==> config.mk <==
export PLATFORM = asap7
export DESIGN_NAME = array_24_req_ctrl
export DESIGN_NICKNAME = d
export VERILOG_FILES = /design/src/rtl/array_24_pkg.sv /design/src/rtl/array_24_resp_fifo.sv /design/src/rtl/array_24_req_ctrl.sv
export SDC_FILE = /design/constraint.sdc
export NUM_CORES = 1
export LEC_CHECK = 0
export BUFFER_PORTS_ARGS = -buffer_cell BUFx2_ASAP7_75t_R
export CORE_MARGIN = 1.2
export CORE_UTILIZATION = 50
export CORNER = BC
export DETAILED_ROUTE_END_ITERATION = 10
export PLACE_DENSITY = 0.88
export SLEW_MARGIN = 20
export SYNTH_ARGS = -nofsm -noshare
export SYNTH_HDL_FRONTEND = slang
export SYNTH_SLANG_ARGS = --single-unit
==> constraint.sdc <==
# times in ps, capacitances in fF
create_clock -name clock -period 540 [get_ports clock]
set_clock_uncertainty 20 [all_clocks]
set_input_delay 135 -clock clock [delete_from_list [all_inputs] [get_ports clock]]
set_output_delay 135 -clock clock [all_outputs]
set_load 1 [all_outputs]
==> src/rtl/array_24_pkg.sv <==
// Shared geometry and state encoding for the array_24 request front-end.
package array_24_pkg;

    localparam int unsigned ADDR_W      = 12;
    localparam int unsigned DATA_W      = 96;
    localparam int unsigned MASK_W      = 16;
    localparam int unsigned GRAN_W      = 6;
    localparam int unsigned NUM_ENTRIES = 4096;

    typedef enum logic {
        INIT,
        RUN
    } state_e;

endpackage

==> src/rtl/array_24_resp_fifo.sv <==
// Response FIFO: RESP_DEPTH x DATA_W, pointers wrap modulo RESP_DEPTH, exposes occupancy.
module array_24_resp_fifo
    import array_24_pkg::*;
#(
    parameter int unsigned RESP_DEPTH = 2,
    localparam int unsigned CNT_W     = $clog2(RESP_DEPTH + 1),
    localparam int unsigned PTR_W     = (RESP_DEPTH > 1) ? $clog2(RESP_DEPTH) : 1
) (
    input  logic              clk_i,
    input  logic              rst_ni,
    input  logic              push_i,
    input  logic [DATA_W-1:0] push_data_i,
    input  logic              pop_i,
    output logic [DATA_W-1:0] data_o,
    output logic [CNT_W-1:0]  count_o
);

    logic [DATA_W-1:0] mem_q [RESP_DEPTH];
    logic [PTR_W-1:0]  wr_ptr_q, wr_ptr_d;
    logic [PTR_W-1:0]  rd_ptr_q, rd_ptr_d;
    logic [CNT_W-1:0]  count_q, count_d;

    always_comb begin
        wr_ptr_d = wr_ptr_q;
        rd_ptr_d = rd_ptr_q;
        if (push_i) begin
            wr_ptr_d = (wr_ptr_q == PTR_W'(RESP_DEPTH - 1)) ? '0 : wr_ptr_q + 1'b1;
        end
        if (pop_i) begin
            rd_ptr_d = (rd_ptr_q == PTR_W'(RESP_DEPTH - 1)) ? '0 : rd_ptr_q + 1'b1;
        end
        count_d = count_q + CNT_W'(push_i) - CNT_W'(pop_i);
    end

    always_ff @(posedge clk_i or negedge rst_ni) begin
        if (!rst_ni) begin
            wr_ptr_q <= '0;
            rd_ptr_q <= '0;
            count_q  <= '0;
        end else begin
            wr_ptr_q <= wr_ptr_d;
            rd_ptr_q <= rd_ptr_d;
            count_q  <= count_d;
        end
    end

    // Storage needs no reset: occupancy gates everything visible downstream.
    always_ff @(posedge clk_i) begin
        if (push_i) begin
            mem_q[wr_ptr_q] <= push_data_i;
        end
    end

    assign data_o  = mem_q[rd_ptr_q];
    assign count_o = count_q;

endmodule

==> src/rtl/array_24_req_ctrl.sv <==
// Request front-end for array_24_ext: post-reset zero-fill, then valid/ready to RW0 cycles
// with credit-based read admission into a response FIFO.
module array_24_req_ctrl
    import array_24_pkg::*;
#(
    parameter bit          INIT_EN    = 1'b1,
    parameter int unsigned RESP_DEPTH = 2
) (
    input  logic              clock,
    input  logic              reset_n,
    input  logic              req_valid,
    output logic              req_ready,
    input  logic              req_write,
    input  logic [ADDR_W-1:0] req_addr,
    input  logic [MASK_W-1:0] req_wmask,
    input  logic [DATA_W-1:0] req_wdata,
    output logic              resp_valid,
    input  logic              resp_ready,
    output logic [DATA_W-1:0] resp_data,
    output logic              init_done,
    output logic [ADDR_W-1:0] RW0_addr,
    output logic              RW0_en,
    output logic              RW0_wmode,
    output logic [MASK_W-1:0] RW0_wmask,
    output logic [DATA_W-1:0] RW0_wdata,
    input  logic [DATA_W-1:0] RW0_rdata
);

    localparam int unsigned CNT_W = $clog2(RESP_DEPTH + 1);

    state_e            state_q, state_d;
    logic [ADDR_W-1:0] init_addr_q, init_addr_d;
    logic              init_arm_q;
    logic              rd_pending_q, rd_pending_d;
    logic [CNT_W-1:0]  occ;
    logic [CNT_W:0]    demand;
    logic              pop;
    logic              admit;

    assign resp_valid = (occ != '0);
    assign pop        = resp_valid & resp_ready;
    // Slots already claimed once this cycle's pop is taken into account.
    assign demand     = {1'b0, occ} + (CNT_W + 1)'(rd_pending_q) - (CNT_W + 1)'(pop);
    assign admit      = demand < (CNT_W + 1)'(RESP_DEPTH);
    assign init_done  = (state_q == RUN);

    always_comb begin
        state_d     = state_q;
        init_addr_d = init_addr_q;
        req_ready   = 1'b0;
        RW0_en      = 1'b0;
        RW0_wmode   = 1'b0;
        RW0_addr    = init_addr_q;
        RW0_wmask   = '0;
        RW0_wdata   = '0;
        unique case (state_q)
            INIT: begin
                // init_arm_q holds off the first write until the first edge after release.
                RW0_en    = init_arm_q;
                RW0_wmode = 1'b1;
                RW0_wmask = '1;
                if (init_arm_q) begin
                    init_addr_d = init_addr_q + 1'b1;
                    if (init_addr_q == ADDR_W'(NUM_ENTRIES - 1)) begin
                        state_d = RUN;
                    end
                end
            end
            RUN: begin
                req_ready = req_write | admit;
                RW0_en    = req_valid & req_ready;
                RW0_wmode = req_write;
                RW0_addr  = req_addr;
                RW0_wmask = req_wmask;
                RW0_wdata = req_wdata;
            end
        endcase
    end

    assign rd_pending_d = RW0_en & ~RW0_wmode;

    always_ff @(posedge clock or negedge reset_n) begin
        if (!reset_n) begin
            state_q      <= INIT_EN ? INIT : RUN;
            init_addr_q  <= '0;
            init_arm_q   <= 1'b0;
            rd_pending_q <= 1'b0;
        end else begin
            state_q      <= state_d;
            init_addr_q  <= init_addr_d;
            init_arm_q   <= 1'b1;
            rd_pending_q <= rd_pending_d;
        end
    end

    array_24_resp_fifo #(
        .RESP_DEPTH (RESP_DEPTH)
    ) u_resp_fifo (
        .clk_i       (clock),
        .rst_ni      (reset_n),
        .push_i      (rd_pending_q),
        .push_data_i (RW0_rdata),
        .pop_i       (pop),
        .data_o      (resp_data),
        .count_o     (occ)
    );

endmodule

### Word-level counts from Yosys, hierarchy flattened

Memory sizes are Yosys's and may differ from the RTL's.
Cells that the tools add are included.

| storage, ports and cells | value |
|---|---|
| memories kept | 1 |
| bits in writable memories | 192 |
| bits of input ports | 225 |
| register bits after elaboration | 19 |

| cells by class | value |
|---|---|
| equality and inequality tests | 1 |
| reductions and logical operators | 2 |
| mux-type cells | 13 |
| $lt $le $gt $ge | 1 |
| bitwise logic cells | 6 |
| $add $sub $neg | 7 |

Memories:

| name | depth | bits a word | read ports | clocked after memory_dff | write ports | RTL line | text |
|---|---|---|---|---|---|---|---|
| u_resp_fifo.mem_q | 2 | 96 | 1 | 0 | 1 | array_24_resp_fifo.sv:18 | `logic [DATA_W-1:0] mem_q [RESP_DEPTH];` |

Operators by type and width:

| cell | number |
|---|---|
| 2-to-1 mux 96 bit | 1 |
| one-hot mux 16 bit (2 select lines) | 1 |
| adder 12 x 1 -> 12 bit, second input constant | 1 |
| == test 12 bit, second input constant | 1 |
| 2-to-1 mux 12 bit | 1 |
| 2-to-1 mux 1 bit | 8 |
| one-hot mux 1 bit (2 select lines) | 2 |
| adder 2 x 1 -> 3 bit | 1 |
| bitwise AND 1 bit | 3 |
| < comparator 3 x 2 -> 1 bit, second input constant | 1 |
| subtractor 3 x 1 -> 3 bit | 1 |
| adder 1 bit, second input constant | 2 |
| adder 2 x 1 -> 2 bit | 1 |
| NOT 1 bit | 2 |
| AND reduction 2 bit | 1 |
| nonzero test 2 bit | 1 |
| subtractor 2 x 1 -> 2 bit | 1 |
| OR 1 bit | 1 |

### Depth between registers and ports, before layout

Gate-level depths: netlist of run 1.

| depth | value |
|---|---|
| depth after elaboration | 8 |
| mapped depth | 8 |
| depth with buffers taken out | 4 |

### Modules after synthesis

A second synthesis of run 1 with hierarchy kept.

| second synthesis, totals | value |
|---|---|
| cell total of the unflattened synthesis | 1181 |
| area, all modules | 146.092 µm² |

By module, submodules not included:

| module | sequential area each (µm²) | instances | area each (µm²) | cells each |
|---|---|---|---|---|
| array_24_resp_fifo | 57.504 | 1 | 122.049 | 962 |
| array_24_req_ctrl | 5.686 | 1 | 24.042 | 219 |

### Worst setup path before layout of run 1

No wires, ideal clock.

| path | value |
|---|---|
| kind | input port to output port |
| from | input resp_ready |
| to | output RW0_en |
| stages | 4 |
| path slack | 176.6 ps |
| arrival time | 208.4 ps |
| path through | OA21x2 > OA21x2 > OA211x2 > AO21x1 |

| on the way | value |
|---|---|
| cells in the longest elaborated chain, start to end | 6 |

Ends and longest elaborated chain:

| element | RTL line | text |
|---|---|---|
| start, declared | array_24_req_ctrl.sv:18 | `input logic resp_ready,` |
| bitwise AND 1 bit | array_24_req_ctrl.sv:41 | `assign pop = resp_valid & resp_ready;` |
| subtractor 3 x 1 -> 3 bit | array_24_req_ctrl.sv:43 | `assign demand = {1'b0, occ} + (CNT_W + 1)'(rd_pending_q) - (CNT_W + 1)'(pop);` |
| < comparator 3 x 2 -> 1 bit | array_24_req_ctrl.sv:44 | `assign admit = demand < (CNT_W + 1)'(RESP_DEPTH);` |
| OR 1 bit | array_24_req_ctrl.sv:70 | `req_ready = req_write \| admit;` |
| bitwise AND 1 bit | array_24_req_ctrl.sv:71 | `RW0_en = req_valid & req_ready;` |
| one-hot mux 1 bit (2 select lines) | array_24_req_ctrl.sv:56 | `unique case (state_q)` |
| end, declared | array_24_req_ctrl.sv:22 | `output logic RW0_en,` |

Every way passes these cells.

### Worst setup path after layout of run 1

| path | value |
|---|---|
| from | register u_resp_fifo.rd_ptr_q |
| to | output resp_data[55] |

| on the way | value |
|---|---|
| cells in the longest elaborated chain, start to end | 1 |

Ends and longest elaborated chain:

| element | RTL line | text |
|---|---|---|
| start, declared | array_24_resp_fifo.sv:20 | `logic [PTR_W-1:0] rd_ptr_q, rd_ptr_d;` |
| start signal, assigned | array_24_resp_fifo.sv:42 | `rd_ptr_q <= rd_ptr_d;` |
| memory (2 x 96 bit) | - |  |
| end, declared | array_24_req_ctrl.sv:19 | `output logic [DATA_W-1:0] resp_data,` |

Every way passes these cells.

==> run summary, run 1 <==
Status - finished clean
WP data arrival - 297 ps
PwrDens - 9518 nW/um^2
# rows - 62
Final worst setup slack - 87.97 ps
Fillcell total - 1,504
Worst slack at placement - 141.3 ps
Simple-Gate Fraction of Synth Area - 0.2693
Largest net degree at the start of global routing - 98
Post-layout util - 0.6442
R2R Path End - init_addr_q[5]$_DFFE_PN0P_
Critical Path Slowest Stage Cell - DFFASRHQNx1
FMAX - 2212 MHz
Cells after Synth - 1,162
Synthesis-to-finish area growth - 26.85%
Post-CTS setup buffer count - 0
Max_cap viols - 0
Die height - 19.35 um
Primary FF master, synth - DFFHQNx1
# H-tree levels - 1
CP Data Required Time - 385 ps
RSZ-0062 raised after global routing - no
Port bufs - 449
Die ar. - 374.5 sq um
Hold Violations, Final - 0
Post-Syn Area - 143.7 sq um
CTS-repair resized insts - 0
Cell variety after synth - 26
Clock tree from TritonCTS - built
CTS root buffer - BUFx4
Slew HR - 0.2407
Clk slew on worst S/H paths - 12 ps
Leakage - 0.1227 uW
Vias in the first global route - 10,652
Sink Count - 211
WHS Path Cells - 1
Worst path bufs/invs - 2
Final #Nets - 1,821
Routed Antenna Nets - 0
Cell family contributing the most delay on the critical path - flip-flops
Starting density of the core - 0.5078
Drt drc - 0
Asr flop ratio synth - 0.09005
Worst-margin pin slew - 243.0 ps
Slew Limit Fails - 0
Setup TNS - 0 ps
Final setup fails - 0
Adder-cell share of the synthesized area - 0
Clock latency on the worst-skew pair - 70 ps
XOR/XNOR Fraction of Synth Area - 0.01126
Gpl congestion - 0.6232
Core area - 282.9 sq um
Iteration count of the initial detailed-routing pass - 3
Minimum clock period after layout - 452.0 ps
First-pass GRT wire length - 5.200 mm
Critical path class - flop to output port
Delay of the slowest cell on the worst path - 105 ps
Grt ovf - 0
Pwr Total - 1735 uW
Vias - 10,986
Min-delay src - init_addr_q[9]$_DFFE_PN0P_
Hold WC Path Type - flop to flop
Post-Syn Area per Cell - 0.1237 sq um
CP Cell Sequence - BUFx6f -> NAND2x1 -> OA21x2 -> BUFx2
Worst Hold End - init_addr_q[9]$_DFFE_PN0P_
Synth warn - 1
CP max FO - 48
Die width - 19.35 um
Worst Reg-to-Reg Cells - 6
Setup slack, reg-to-reg - 250 ps
Period utilization - 0.8371
DRT iter0 DRCs - 284
WL/cell - 1.977 um
#FFs+latches synth - 211
Longest Clk Path Bufs - 3
Largest family of logic cells by synthesized area - simple AND/OR/NAND/NOR gates
Cts hold-fix bufs - 0
Sequential element share of the synthesized area - 0.4398
GRT Resource Usage Total - 0.1065
Setup crit start kind - flop
Ant. Diodes - 0
R2R Path Start - init_done$_DFF_PN0_
Hold slack - 25.65 ps
Fraction of layout cells with a size suffix above 1 - 0.4677
CP Capture Type - output port
Vias/cell - 6.343
Max IR drop VDD - 0.003855 V
I/O Pins - 450
Post-Route WL - 3.424 mm
Num CTS Buffers - 24
Compound-cell area share of the yosys netlist - 0.2040
Post-DP HPWL - 2.682 mm
==> power breakdown <==
part	internal, uW	total, uW	switching (uW)
Combinational	395	676	282
Clock	239	440	201
Sequential	591	618	27.0
==> worst reg2reg max path, stage delays in order, from the launching register on <==
cell,delay (ps)
DFFASRHQNx1,39
BUFx3,28
INVx2,42
BUFx3,44
OR5x1,57
OR3x1,27
XNOR2x2,22
==> routing by layer <==
metal / routed length, um / GRT usage / share of wire
M2: 1143 / 0.2103 / 0.33
M3: 1450 / 0.2007 / 0.42
M4: 571 / 0.07304 / 0.17
M5: 258 / 0.04223 / 0.075
M6: 0 / 0 / 0
M7: 0 / 0 / 0
==> kinds of logic after synthesis <==
family                    after synthesis
buffers and inverters                 188
xor gates and xnor gates               10
other                                   1
AOI/OAI and AO/OA                     313
DFF                                   211
and+or+nand+nor                       439
==> registers in the layout, indices dropped and copies added, names as in the netlist <==
name,flops
u_resp_fifo.mem_q,192
init_addr_q,12
u_resp_fifo.count_o,2
init_arm_q,1
init_done,1
rd_pending_q,1
u_resp_fifo.rd_ptr_q,1
u_resp_fifo.wr_ptr_q,1
==> cell type report <==
type	count	area, sq um	area share
clock buffers	37	5.278	0.02896
clock inverters	1	0.07290	0.0004000
inverters	107	4.695	0.02576
multi-input cells	762	69.74	0.3826
flip-flops and latches	211	63.19	0.3467
well taps	124	3.616	0.01984
tie cells	20	0.8748	0.004800
repair buffers	470	34.80	0.1909
==> worst max-delay path by stage <==
stage                                           from             to  cells after the start
floorplan                                 resp_ready         RW0_en                      4
global placement                          resp_ready         RW0_en                      6
detailed placement                        resp_ready         RW0_en                      6
CTS                 u_resp_fifo.rd_ptr_q$_DFFE_PN0P_  resp_data[55]                      4
global route        u_resp_fifo.rd_ptr_q$_DFFE_PN0P_  resp_data[55]                      4
finish              u_resp_fifo.rd_ptr_q$_DFFE_PN0P_  resp_data[55]                      4
==> through the flow <==
step / area, sq um / std cells
after floorplan: 144.5 / 1181
after global placement: 176.9 / 1694
after detailed placement: 176.9 / 1694
after CTS: 182.3 / 1732
after global routing: 182.3 / 1732
final: 182.3 / 1732
==> cells in the mapped netlist (all sizes together) (2+ instances only) <==
cell type,count,area (sq um)
DFFASRHQN,19,7.203
INV,107,4.680
XNOR2,9,1.458
NAND2,107,9.360
OAI21,9,1.050
OR2,17,1.487
OR5,2,0.2333
DFFHQN,192,55.99
OR4,6,0.6707
AO21,199,17.41
BUF,81,6.153
OA21,102,10.41
OR3,3,0.2624
NOR2,193,16.88
AND2,109,9.535
==> placed cells by master, fill, tap and decap left out, types with 3 or more instances in the layout <==
master,synthesis,layout
AND2x2,109,108
AO21x1,199,199
BUFx2,72,455
BUFx3,5,17
BUFx4,0,4
BUFx4f,4,4
BUFx6f,0,4
BUFx8,0,22
DFFASRHQNx1,19,19
DFFHQNx1,192,192
INVx1,107,106
NAND2x1,107,107
NOR2x1,193,192
OA21x2,102,102
OAI21x1,9,9
OR2x2,17,17
OR3x1,3,3
OR4x2,4,4
TIEHIx1,1,20
XNOR2x2,8,8
(Power assumes the default switching activity.)
==> run 2: changes to the inputs <==
ABC_AREA = 1   (was default)
clock period = 425 ps   (was 540 ps; I/O delays follow)
==> run summary, run 2 <==
Post-DP HPWL - 2.964 mm (+11%)
Final #Nets - 1,835 (+0.77%)
Sink Count - 211 (unchanged)
Vias - 11,765 (+7.1%)
Fillcell total - 1,464 (-2.7%)
WP data arrival - 249 ps (-48 ps)
WL/cell - 2.236 um (+13%)
Asr flop ratio synth - 0.09005 (unchanged)
Slew Limit Fails - 0 (unchanged)
# H-tree levels - 1 (unchanged)
Critical path class - flop to output port
CP Capture Type - output port
Sequential element share of the synthesized area - 0.4368 (-0.003014)
Max IR drop VDD - 0.004082 V (+5.9%)
Final worst setup slack - 49.93 ps (-38.04 ps)
Port bufs - 449 (unchanged)
Status - finished clean
Commonest non-fill, non-tap cells in the layout - BUFx2, AO21x1, NOR2x1
Synth area leaders - DFFHQNx1, AO21x1, NOR2x1, AND2x2, AND3x1
Minimum clock period after layout - 375.1 ps
#FFs+latches synth - 211 (unchanged)
Cts hold-fix bufs - 0 (unchanged)
FMAX - 2666 MHz
Hold slack - 22.34 ps (-3.302 ps)
Ant. Diodes - 0 (unchanged)
DRT iter0 DRCs - 261 (-8.1%)
Clock latency on the worst-skew pair - 74 ps (+4 ps)
Multi-input gate area - 69.09 sq um (-0.92%)
M2 WL - 1.235 mm (+8.0%)
Cells after Synth - 1,184 (+1.9%)
WL M3 - 1.793 mm (+24%)
Starting density of the core - 0.5097 (+0.001874)
Drt drc - 0 (unchanged)
Vias/cell - 6.727 (+6.0%)
Slew HR - 0.3979 (+0.1572)
Max_cap viols - 0 (unchanged)
Cell variety after synth - 28 (+7.7%)
CP max FO - 94 (+96%)
Grt ovf - 0 (unchanged)
Fraction of layout cells with a size suffix above 1 - 0.3982 (-0.06951)
Post-Syn Area - 144.7 sq um (+0.69%)
Iteration count of the initial detailed-routing pass - 4 (+1)
Clock tree from TritonCTS - built
Final setup fails - 0 (unchanged)
Register area - 63.19 sq um (unchanged)
Period utilization - 0.8825
CP Data Required Time - 299 ps (-86 ps)
Setup crit start kind - flop
Top post-synthesis cells by count - AO21x1, NOR2x1, DFFHQNx1
Core area - 283.8 sq um (+0.32%)
RSZ-0062 raised after global routing - no
Post-Route WL - 3.910 mm (+14%)
First-pass GRT wire length - 5.922 mm (+14%)
Worst slack at placement - 75.86 ps (-65.44 ps)
Yosys top cell area share - 0.3870 (-0.002670)
Setup TNS - 0 ps (unchanged)
Most common cell after layout, fill and taps aside - BUFx2
Post-Syn Area per Cell - 0.1222 sq um (-1.2%)
Hold WC Path Type - input port to asynchronous set/reset pin
Leakage - 0.1294 uW (+5.4%)
Cell with the most instances after synthesis - AO21x1
Most area-hungry cell type in the Yosys netlist - DFFHQNx1
GRT Resource Usage Total - 0.1201 (+0.01360)
Num CTS Buffers - 24 (unchanged)
Longest Clk Path Bufs - 3 (unchanged)
CTS root buffer - BUFx4
Die ar. - 376.7 sq um (+0.60%)
Vias in the first global route - 11,153 (+4.7%)
Routed wl M4 - 620 um (+8.6%)
Clk slew on worst S/H paths - 14 ps (about the same)
Hold Violations, Final - 0 (unchanged)
Primary FF master, synth - DFFHQNx1
I/O Pins - 450 (unchanged)
Die height - 19.41 um (+0.30%)
Die width - 19.41 um (+0.30%)
Largest net degree at the start of global routing - 98 (unchanged)
Routed Antenna Nets - 0 (unchanged)
Register with the most flip-flops - u_resp_fifo.mem_q
# rows - 62 (unchanged)
Synth warn - 1 (unchanged)
Gpl congestion - 0.6204 (-0.45%)
Max reg flops - 192 (unchanged)
Worst-margin pin slew - 192.7 ps (-50.29 ps)
Synthesis-to-finish area growth - 26.62%
PwrDens - 8378 nW/um^2 (-12%)
run 2: cell count changes after synthesis, sizes merged, moves of 7 or more:
cell / previous run / this run
BUF: 81 / 89
AND3: 0 / 98
XNOR2: 9 / 2
NAND2: 107 / 11
AND2: 109 / 98
INV: 107 / 114
NOR2: 193 / 222
AO21: 199 / 300
OA21: 102 / 3
run 2: critical path: stages, from the launching register on:
cell	delay, ps
DFFASRHQNx1	42
BUFx6f	19
INVx6	19
NOR2x1	19
AO21x1	19
BUFx2	15
run 2: per-stage QoR:
stage | util | power, uW | instances | instance area [sq um]
global route | 0.6454 | 1568 | 1749 | 183.2
finish | 0.6454 | 1535 | 1749 | 183.2
CTS | 0.6445 | 1539 | 1747 | 183.0
floorplan | - | 859.4 | 1203 | 145.5
detailed placement | 0.6228 | 933.8 | 1706 | 176.8
global placement | 0.6228 | 933.1 | 1706 | 176.8
run 2: report_power, final:
group	internal (uW)	leakage (uW)	switching (uW)	total, uW
sequential	750	0.0338	22.7	773
combinational	83.7	0.0904	56.0	140
clock	358	0.00521	264	622
run 2: cell families (layout without fill, tap and decap cells):
family | after synthesis | count (layout) | synth area share
buf+inv | 203 | 625 | 0.08536
flops | 211 | 211 | 0.4368
compound gates | 310 | 310 | 0.1892
xor+xnor | 9 | 9 | 0.009977
simple gates | 450 | 450 | 0.2784
other cells | 1 | 20 | 0.0003023
run 2: metal layers:
metal	track usage	share of wire	up-vias
M7	0	0	-
M4	0.07524	0.16	255
M5	0.04742	0.066	0
M2	0.2324	0.32	5952
M6	0	0	0
M1	-	-	4606
M3	0.2355	0.46	952
run 2: final timing paths:
| kind | slack, ps | cells after the start | to | start |
|---|---|---|---|---|
| min | 22 | 1 | init_addr_q[9]$_DFFE_PN0P_ | reset_n |
| max in group asynchronous | 344 | 1 | init_addr_q[8]$_DFFE_PN0P_ | reset_n |
| min reg2reg | 25 | 2 | u_resp_fifo.mem_q[0][19]$_DFFE_PP_ | u_resp_fifo.mem_q[0][19]$_DFFE_PP_ |
| max | 50 | 5 | RW0_addr[5] | init_done$_DFF_PN0_ |
| max reg2reg | 143 | 4 | u_resp_fifo.mem_q[0][90]$_DFFE_PP_ | rd_pending_q$_DFF_PN0_ |
| min in group clock | 24 | 2 | rd_pending_q$_DFF_PN0_ | req_valid |
run 2: area by class of cell:
class                           instances  area share
Sequential cell                       211      0.3450
Clock inverter                          2   0.0006367
Timing Repair Buffer                  470      0.1919
Multi-Input combinational cell        769      0.3772
Tap cell                              124     0.01974
Inverter                              114     0.02786
Tie cell                               20    0.004776
Clock buffer                           39     0.03295
run 2: what timing repair did:
action / 4_1_cts / 5_1_grt
setup buffers: 0 / 2
gates resized for setup: 1 / 0
setup endpoints to repair: 1 / 75
==> run 3: changes to the inputs <==
clock period = 359 ps   (was 425 ps; I/O delays follow)
==> run summary, run 3 (synthesis results as in run 2) <==
# H-tree levels - 1 (unchanged)
Final #Nets - 1,839 (+0.22%)
GRT Resource Usage Total - 0.1206 (+0.0004288)
Fraction of layout cells with a size suffix above 1 - 0.3989 (+0.0007398)
Grt ovf - 0 (unchanged)
Most common cell after layout, fill and taps aside - BUFx2
# rows - 62 (unchanged)
Num CTS Buffers - 24 (unchanged)
Period utilization - 0.9951
Clk slew on worst S/H paths - 12 ps (about the same)
Post-DP HPWL - 2.943 mm (-0.71%)
CP max FO - 49 (-48%)
Vias - 11,621 (-1.2%)
Die width - 19.41 um (unchanged)
Post-Route WL - 3.904 mm (-0.15%)
Leakage - 0.1285 uW (-0.64%)
Hold Violations, Final - 0 (unchanged)
Status - finished clean
CP Capture Type - output port
Routed Antenna Nets - 0 (unchanged)
Vias in the first global route - 11,260 (+0.96%)
R2R Path Start - u_resp_fifo.wr_ptr_q$_DFFE_PN0P_
Worst Reg-to-Reg Cells - 4 (unchanged)
Setup TNS - 0 ps (unchanged)
Setup crit start kind - flop
Sink Count - 211 (unchanged)
Starting density of the core - 0.5097 (unchanged)
Gpl congestion - 0.6035 (-2.7%)
WP data arrival - 248 ps (about the same)
WL/cell - 2.230 um (-0.27%)
Multi-input gate area - 69.09 sq um (unchanged)
Iteration count of the initial detailed-routing pass - 4 (unchanged)
DRT iter0 DRCs - 301 (+15%)
Post-route insts no fill - 1,751 (+0.11%)
R2R Path End - u_resp_fifo.mem_q[1][35]$_DFFE_PP_
Clock power frac - 0.378 (-0.027)
CTS-repair resized insts - 0 (-1)
Register with the most flip-flops - u_resp_fifo.mem_q
Clock latency on the worst-skew pair - 70 ps (-3 ps)
Die ar. - 376.7 sq um (unchanged)
RSZ-0062 raised after global routing - no
First-pass GRT wire length - 5.967 mm (+0.76%)
Switching share of power - 0.2302 (+0.006687)
Critical path class - flop to output port
PwrDens - 9514 nW/um^2 (+14%)
Cell-internal power - 1337 uW (+12%)
Sw Pwr - 399.9 uW (+17%)
Ant. Diodes - 0 (unchanged)
Dpl cells - 1,710 (+0.23%)
Slew HR - 0.5101 (+0.1123)
Reg power frac - 0.526 (+0.023)
Worst-margin pin slew - 156.8 ps (-35.93 ps)
Die height - 19.41 um (unchanged)
CP Data Required Time - 249 ps (-50 ps)
Max reg flops - 192 (unchanged)
Largest net degree at the start of global routing - 99 (+1.0%)
Clock tree from TritonCTS - built
Register area - 63.19 sq um (unchanged)
Core area - 283.8 sq um (unchanged)
Minimum clock period after layout - 357.3 ps
Drt drc - 0 (unchanged)
Hold WC Path Type - input port to asynchronous set/reset pin
Final setup fails - 0 (unchanged)
Vias/cell - 6.637 (-1.3%)
Setup slack, reg-to-reg - 119 ps (-24 ps)
Port bufs - 449 (unchanged)
Gate power share - 0.096 (+0.005)
CTS root buffer - BUFx4
Slew Limit Fails - 0 (unchanged)
Longest Clk Path Bufs - 3 (unchanged)
I/O Pins - 450 (unchanged)
FMAX - 2799 MHz
Synthesis-to-finish area growth - 26.20%
Max_cap viols - 0 (unchanged)
Fillcell total - 1,466 (+0.14%)
Max IR drop VDD - 0.003796 V (-7.0%)
Commonest non-fill, non-tap cells in the layout - BUFx2, AO21x1, NOR2x1
-- run 3: worst max path at each step --
stage / start / to / depth (start not counted)
detailed placement: resp_ready / RW0_en / 8
finish: init_done$_DFF_PN0_ / RW0_wdata[37] / 4
global route: init_done$_DFF_PN0_ / RW0_wdata[58] / 4
global placement: resp_ready / RW0_en / 8
floorplan: resp_ready / RW0_en / 6
CTS: init_done$_DFF_PN0_ / RW0_wdata[60] / 4
-- run 3: power by group through the flow --
stage               logic, uW  registers [uW]  clock network (uW)
CTS                       166             914                 661
global route              173             915                 690
finish                    166             915                 657
detailed placement        165             941                   0
global placement          164             941                   0
floorplan                79.5             938                   0
-- run 3: per-layer routing --
layer	track usage	up-vias	part of all wire	routed length [um]
M7	0	-	0	0
M6	0	0	0	0
M5	0.04912	2	0.069	268
M4	0.07341	260	0.16	625
M3	0.2334	937	0.45	1761
M2	0.2373	5811	0.32	1248
M1	-	4611	-	-
-- run 3: through the flow --
| stage | total power [uW] | setup slack (ps) | utilization | instance area [sq um] | hold slack, ps |
|---|---|---|---|---|---|
| floorplan | 1017 | 95.82 | - | 145.5 | 22.57 |
| global placement | 1104 | 54.80 | 0.6238 | 177.1 | 24.29 |
| detailed placement | 1106 | 54.10 | 0.6238 | 177.1 | 24.29 |
| CTS | 1741 | 12.23 | 0.6433 | 182.6 | 4.786 |
| global route | 1778 | 1.601 | 0.6433 | 182.6 | 4.056 |
| finish | 1737 | 1.742 | 0.6433 | 182.6 | 6.887 |
-- run 3: what timing repair did --
action / 4_1_cts / 5_1_grt
hold buffers: 0 / 0
setup endpoints to repair: 1 / 0
setup buffers: 2 / 0
-- run 3: area by class of cell --
cell class                      count  area share
Multi-Input combinational cell    769      0.3784
Sequential cell                   211      0.3461
Timing Repair Buffer              474      0.1941
Clock buffer                       37     0.02827
Inverter                          114     0.02787
Tap cell                          124     0.01980
Tie cell                           20    0.004791
Clock inverter                      2   0.0006388
-- run 3: worst max-delay path, stage by stage (launching register included) --
cell and delay [ps]:
DFFASRHQNx1 52, INVx5 24, BUFx3 40, AND2x2 21, BUFx2 14
